==> config.mk <==
export PLATFORM = ihp-sg13g2
export DESIGN_NAME = perf_counter_bank
export DESIGN_NICKNAME = d
export VERILOG_FILES = /design/src/rtl/perf_pkg.sv /design/src/rtl/perf_ctr.sv /design/src/rtl/perf_counter_bank.sv
export SDC_FILE = /design/constraint.sdc
export NUM_CORES = 1
export LEC_CHECK = 0
export BUFFER_PORTS_ARGS = -buffer_cell sg13g2_buf_2
export CAP_MARGIN = 20
export CORE_AREA = 18 18 123 126
export CTS_CLUSTER_DIAMETER = 60
export DETAILED_ROUTE_END_ITERATION = 8
export DIE_AREA = 0 0 141 144
export GPL_TIMING_DRIVEN = 0
export PLACE_DENSITY = 0.93
export SLEW_MARGIN = 40
export SYNTH_ARGS = -nofsm -noshare
export SYNTH_HDL_FRONTEND = slang
export SYNTH_SLANG_ARGS = --single-unit
==> constraint.sdc <==
create_clock -name clk -period 2.15 [get_ports clk]
set_input_delay 0.43 -clock clk [delete_from_list [all_inputs] [get_ports clk]]
set_output_delay 0.43 -clock clk [all_outputs]
set_load 0.005 [all_outputs]
==> src/rtl/perf_pkg.sv <==
// Shared constants and the increment helper for the performance-counter bank.
package perf_pkg;

  localparam int EVT_J       = 0;
  localparam int EVT_B       = 1;
  localparam int EVT_BS      = 2;
  localparam int DEF_NUM_EVT = 3;
  localparam int DEF_CNT_W   = 16;

  // Returns {ovf, next}. The value is carried in 32 bits; width selects the all-ones point.
  function automatic logic [32:0] sat_or_wrap_inc(input logic [31:0] value,
                                                  input int unsigned width,
                                                  input logic en,
                                                  input logic saturate);
    logic [31:0] max;
    max = (width >= 32) ? 32'hFFFF_FFFF : ((32'd1 << width) - 32'd1);
    if (!en)
      return {1'b0, value};
    else if (value == max)
      return {1'b1, (saturate ? max : 32'd0)};
    else
      return {1'b0, value + 32'd1};
  endfunction

endpackage

==> src/rtl/perf_ctr.sv <==
// Single counter with sticky overflow, synchronous clear and freeze.
module perf_ctr
  import perf_pkg::*;
#(
  parameter int CNT_W    = DEF_CNT_W,
  parameter bit SATURATE = 1'b0
) (
  input  logic             clk,
  input  logic             rst,
  input  logic             en,
  input  logic             clear,
  input  logic             freeze,
  output logic [CNT_W-1:0] cnt,
  output logic             ovf
);

  logic [32:0] nxt;
  logic        unused_hi;

  always_comb nxt = sat_or_wrap_inc(32'(cnt), CNT_W, en, SATURATE);

  // Upper bits of the 32-bit helper result are dead when CNT_W < 32.
  assign unused_hi = ^nxt;

  always_ff @(posedge clk) begin
    if (rst || clear) begin
      cnt <= '0;
      ovf <= 1'b0;
    end else if (!freeze) begin
      cnt <= nxt[CNT_W-1:0];
      ovf <= ovf | nxt[32];
    end
  end

endmodule

==> src/rtl/perf_counter_bank.sv <==
// Run-gated cycle counter plus NUM_EVT event counters for the CPU harness.
// Optional shadow snapshot registers when PERF_SNAPSHOT_EN is defined.
module perf_counter_bank
  import perf_pkg::*;
#(
  parameter int NUM_EVT  = DEF_NUM_EVT,
  parameter int CNT_W    = DEF_CNT_W,
  parameter int SATURATE = 0
) (
  input  logic                     clk,
  input  logic                     rst,
  input  logic                     run,
  input  logic [NUM_EVT-1:0]       evt,
  input  logic                     clear,
  input  logic                     freeze,
`ifdef PERF_SNAPSHOT_EN
  input  logic                     snap,
  output logic [CNT_W-1:0]         snap_cycles,
  output logic [NUM_EVT*CNT_W-1:0] snap_evt,
  output logic                     snap_valid,
`endif
  output logic [CNT_W-1:0]         cycles,
  output logic [NUM_EVT*CNT_W-1:0] evt_cnt,
  output logic [NUM_EVT:0]         ovf,
  output logic                     halt_pulse
);

  logic                          run_d;
  logic [NUM_EVT:0]              en;
  logic [NUM_EVT:0][CNT_W-1:0]   cnt;

  // Run history ignores clear/freeze so the halt pulse always fires.
  always_ff @(posedge clk) begin
    if (rst) begin
      run_d      <= 1'b0;
      halt_pulse <= 1'b0;
    end else begin
      run_d      <= run;
      halt_pulse <= run_d & ~run;
    end
  end

  // Slot 0 is the cycle counter; the halt pulse adds the halt instruction's cycle.
  assign en = {evt, run | halt_pulse};

  for (genvar g = 0; g <= NUM_EVT; g++) begin : g_ctr
    perf_ctr #(
      .CNT_W   (CNT_W),
      .SATURATE(SATURATE != 0)
    ) u_ctr (
      .clk   (clk),
      .rst   (rst),
      .en    (en[g]),
      .clear (clear),
      .freeze(freeze),
      .cnt   (cnt[g]),
      .ovf   (ovf[g])
    );
  end

  assign cycles  = cnt[0];
  assign evt_cnt = cnt[NUM_EVT:1];

`ifdef PERF_SNAPSHOT_EN
  // Captures pre-edge values, so snap with clear keeps the counts being cleared.
  always_ff @(posedge clk) begin
    if (rst) begin
      snap_cycles <= '0;
      snap_evt    <= '0;
      snap_valid  <= 1'b0;
    end else if (snap) begin
      snap_cycles <= cnt[0];
      snap_evt    <= cnt[NUM_EVT:1];
      snap_valid  <= 1'b1;
    end
  end
`endif

endmodule

# After elaboration in Yosys (flattened, before gate mapping)
# Cells that the tools add are included.
# Widths: inputs -> output; s select.
[op_classes] eq_ne=4 n_bitwise=8 n_mux=8 add_sub_neg=4 reduce_logical=5
[ops] cell="$mux 33" n=8
[ops] cell="$add 16x1->17 const B" n=4
[ops] cell="$eq 16x16->1 const B" n=4
[ops] cell="$reduce_and 2->1" n=4
[ops] cell="$or 1x1->1" n=5
[ops] cell="$not 1->1" n=2
[ops] cell="$and 1x1->1" n=1
[ops] cell="$logic_or 1x1->1" n=1
[totals] regBits=70 inputBits=8 wordCells=39

# Longest topological paths before layout
[depth] ltp_word=4 ltp_mapped=6 mapped_depth_nobuf=4

# Hierarchy
# Synthesis repeated with hierarchy kept, for this count alone.
[hier_totals] hier_cells=379 area_unflattened_um2=6424.8
[by_module_without_submodules] mod="perf_ctr" n_inst=4 cells_per_inst=93 seq_area_each_um2=832.8 area_each_um2=1569.5
[by_module_without_submodules] mod="perf_counter_bank" n_inst=1 cells_per_inst=7 seq_area_each_um2=98.0 area_each_um2=147.0

# Worst setup path after synthesis
# Ideal clock, no wire load.
[synth_timing] path_type="input to register" from="in freeze" to="reg g_ctr[2].u_ctr.cnt[11]" path_stages=6 required_time_ps=2028 arrival_time_ps=1209 setup_ps=122 path_slack_ps=819 path_cell_list="nand3b_1 > buf_1 > or3_1 > buf_1 > nor3_1 > mux2_1"
[synth_between] elab_chain_cells=2
[synth_lines] item="start: declaration" line="perf_counter_bank.sv:15" source="input logic freeze,"
[synth_lines] item="$not 1->1 (no source line)"
[synth_lines] item="$reduce_and 2->1 (no source line)"
[synth_lines] item="end signal: assignment" line="perf_ctr.sv:30" source="cnt <= nxt[CNT_W-1:0];"
[synth_lines] item="end: declaration" line="perf_ctr.sv:13" source="output logic [CNT_W-1:0] cnt,"
# No other way between the ends.
# A chain may end at the register's enable or synchronous reset.

# Final worst setup path
[layout_timing] from="in freeze" to="reg g_ctr[3].u_ctr.cnt[14]"
[layout_between] elab_chain_cells=2
[layout_lines] item="$not 1->1 (no source line)"
[layout_lines] item="$reduce_and 2->1 (no source line)"
[layout_lines] item="end signal: assignment" line="perf_ctr.sv:30"
[layout_lines] item="end: declaration" line="perf_ctr.sv:13"
# No other way between the ends.

==> out/results.tsv <==
metric	value	unit
status	finished with violations	
failing checks	max-fanout violations	
Ports	77	
synth top area cells	dfrbpq_1 (53%), nor2_1 (6.3%), xnor2_1 (6.1%), nand4_1 (3.0%), nand2_1 (2.9%)	
drt first pass iters	4	
HPWL Detailed	9850	um
clock latency at the later pin of the worst-skew pair	0.33	ns
crit path time final	1.53	ns
setup TNS	0	ns
Routed WL	12800	um
area leader, netlist	dfrbpq_1	
final setup fails	0	
PortBufs	76	
Worst VDD drop	3.52	mV
Num CTS Buffers	17	
top-area cell type share of the netlist area	0.532	
nets@finish	565	
Critical Path Sink Type	flip-flop	
area delta synth->final	26.8	%
cts repair resizes	0	
Compound-Gate Fraction of Synth Area	0.0599	
Hold Crit Class	in -> reg	
final worst path period share	0.712	
Starting Density	0.582	
# hold bufs at CTS	0	
Max Cap Viol	0	
share of cells above drive strength 1	0.170	
Leak	221	nW
antenna-violating nets left	0	
Total GRT Usage	0.0883	
die width	141	um
number of H-tree levels	4	
post-route cell area	0.00818	sq mm
clock buffer depth	2	
crit start category	input pin	
Max Fclk	653	MHz
XOR/XNOR Fraction of Synth Area	0.0765	
register area share after synthesis	0.532	
first-pass GRT wire length	20100	um
GPL Wtd Cong	0.509	
gr ovfl total	0	
post-synthesis mux area share	0.0253	
# rows	28	
Die H	144	um
WHS	0.235	ns
DRC Markers	0	
Core ar.	0.0111	sq mm
vias in the first global route	3067	
Iter 0 DRT Violations	262	
placed cell count	538	
non-filler cells, final	565	
Worst Tran Pin Value	0.441	ns
TritonCTS clock tree	done	
initial antenna violation count	0	
Critical Path AT	1.74	ns
clock root cell	buf_4	
DIE AREA	0.0203	sq mm
FF-to-FF setup slack	0.69	ns
Post-DP Area	0.00773	sq mm
CP max FO	8	
PwrDens	339	mW/mm^2
Final Hold Viols	0	
pin count of the biggest net entering global routing	17	
WP data required	2.36	ns
DR vias/cell	5.49	
mapped cell area	0.00645	sq mm
setup repair bufs after CTS	0	
drt wl/cell	22.6	um
via count	3104	
final slew viol count	0	
Seq cells post-synth	70	
ant diodes	0	
clock skew	0.00414	ns
Simple-Gate Fraction of Synth Area	0.272	
Num Clock Sinks	70	
Synth Instances	380	
# Taps	0	
unrepaired setup endpoints after global routing	false	
largest family of logic cells by synthesized area	simple AND/OR/NAND/NOR gates	
Mean Syn Cell Area	17.0	sq um
Synthesis Warnings	1	
clock slew at reported path FFs	0.03	ns
Slew headroom	0.824	
pins over their fanout limit	1	
crit path kind	in -> reg	
count of different cell masters after synthesis	27	
==> worst max-delay path: stages <==
cell,delay (ns)
buf_2,0.06
buf_1,0.17
nand3b_1,0.15
buf_1,0.09
buf_1,0.15
nor3_1,0.32
nand3_1,0.20
mux2_1,0.17
==> metal layers <==
layer	part of all wire	global-route usage	up-vias	routed length (um)
Metal4	0.042	0.00423	0	530
Metal1	-	-	1652	-
Metal3	0.39	0.122	85	5030
Metal5	0	0	-	0
Metal2	0.56	0.240	1367	7190
==> worst paths after layout <==
path	start	endpoint	cells after the start
min reg2reg	run_d	halt_pulse	2
min	rst	run_d	2
max reg2reg	g_ctr[0].u_ctr.cnt[1]	g_ctr[0].u_ctr.cnt[14]	5
max	freeze	g_ctr[3].u_ctr.cnt[14]	8
==> cells in the mapped netlist, drive strengths merged <==
cell type	number
nand3b	4
or4	6
inv	20
and4	2
nor4	9
nor2b	5
nand2b	5
buf	15
nand4	18
a21o	4
mux2	9
xor2	7
dfrbpq	70
a21oi	19
tiehi	1
nand2	26
and3	1
nor2	56
nor3	13
or3	12
or2	3
and2	11
xnor2	27
nand3	19
o21ai	18
==> flip-flops by register name, summed over array words and instances (netlist names) <==
signal / count
g_ctr.u_ctr.cnt: 64
g_ctr.u_ctr.ovf: 4
halt_pulse: 1
run_d: 1
==> cells by family after synthesis <==
family	Yosys count
buf+inv	35
compound gates	41
mux	9
other cells	1
xor+xnor	34
simple gates	190
flops	70
==> cell type report <==
| cell class | count | area, sq um |
|---|---|---|
| Buffer | 15 | 109 |
| Clock buffer | 17 | 392 |
| Fill cell | 504 | 2890 |
| Tie cell | 70 | 508 |
| Clock inverter | 10 | 54.4 |
| Sequential cell | 70 | 3430 |
| Timing Repair Buffer | 89 | 784 |
| Inverter | 20 | 109 |
| Multi-Input combinational cell | 274 | 2800 |
==> per-stage QoR <==
stage / power (mW) / utilization / setup WS [ns]
after floorplan: 1.82 / - / 0.819
after global routing: 2.85 / 0.739 / 0.551
after detailed placement: 1.85 / 0.698 / 0.310
final: 2.77 / 0.739 / 0.619
after CTS: 2.78 / 0.739 / 0.647
after global placement: 1.84 / 0.690 / 0.507
==> report_power, final <==
group | switching, mW | internal [mW]
logic | 0.0488 | 0.0187
clock network | 0.360 | 0.574
registers | 0.00238 | 1.77
total | 0.412 | 2.36
==> layout by cell type (no fill, tap or decap) <==
cell	n
nand3b_1	4
nor3_1	13
tiehi	70
buf_4	1
xor2_1	7
inv_1	30
a21o_1	4
xnor2_1	27
nand2_1	26
or4_2	1
dfrbpq_1	70
and3_1	1
nor2b_1	5
or2_1	3
or3_1	12
nor4_1	7
buf_1	28
nand2b_1	5
nand4_1	18
nand3_1	19
buf_2	76
or4_1	5
and4_1	2
buf_8	16
a21oi_1	19
and2_1	11
nor2_1	56
o21ai_1	18
nor4_2	2
mux2_1	9
Note: power is estimated with default switching activity, not from simulation.
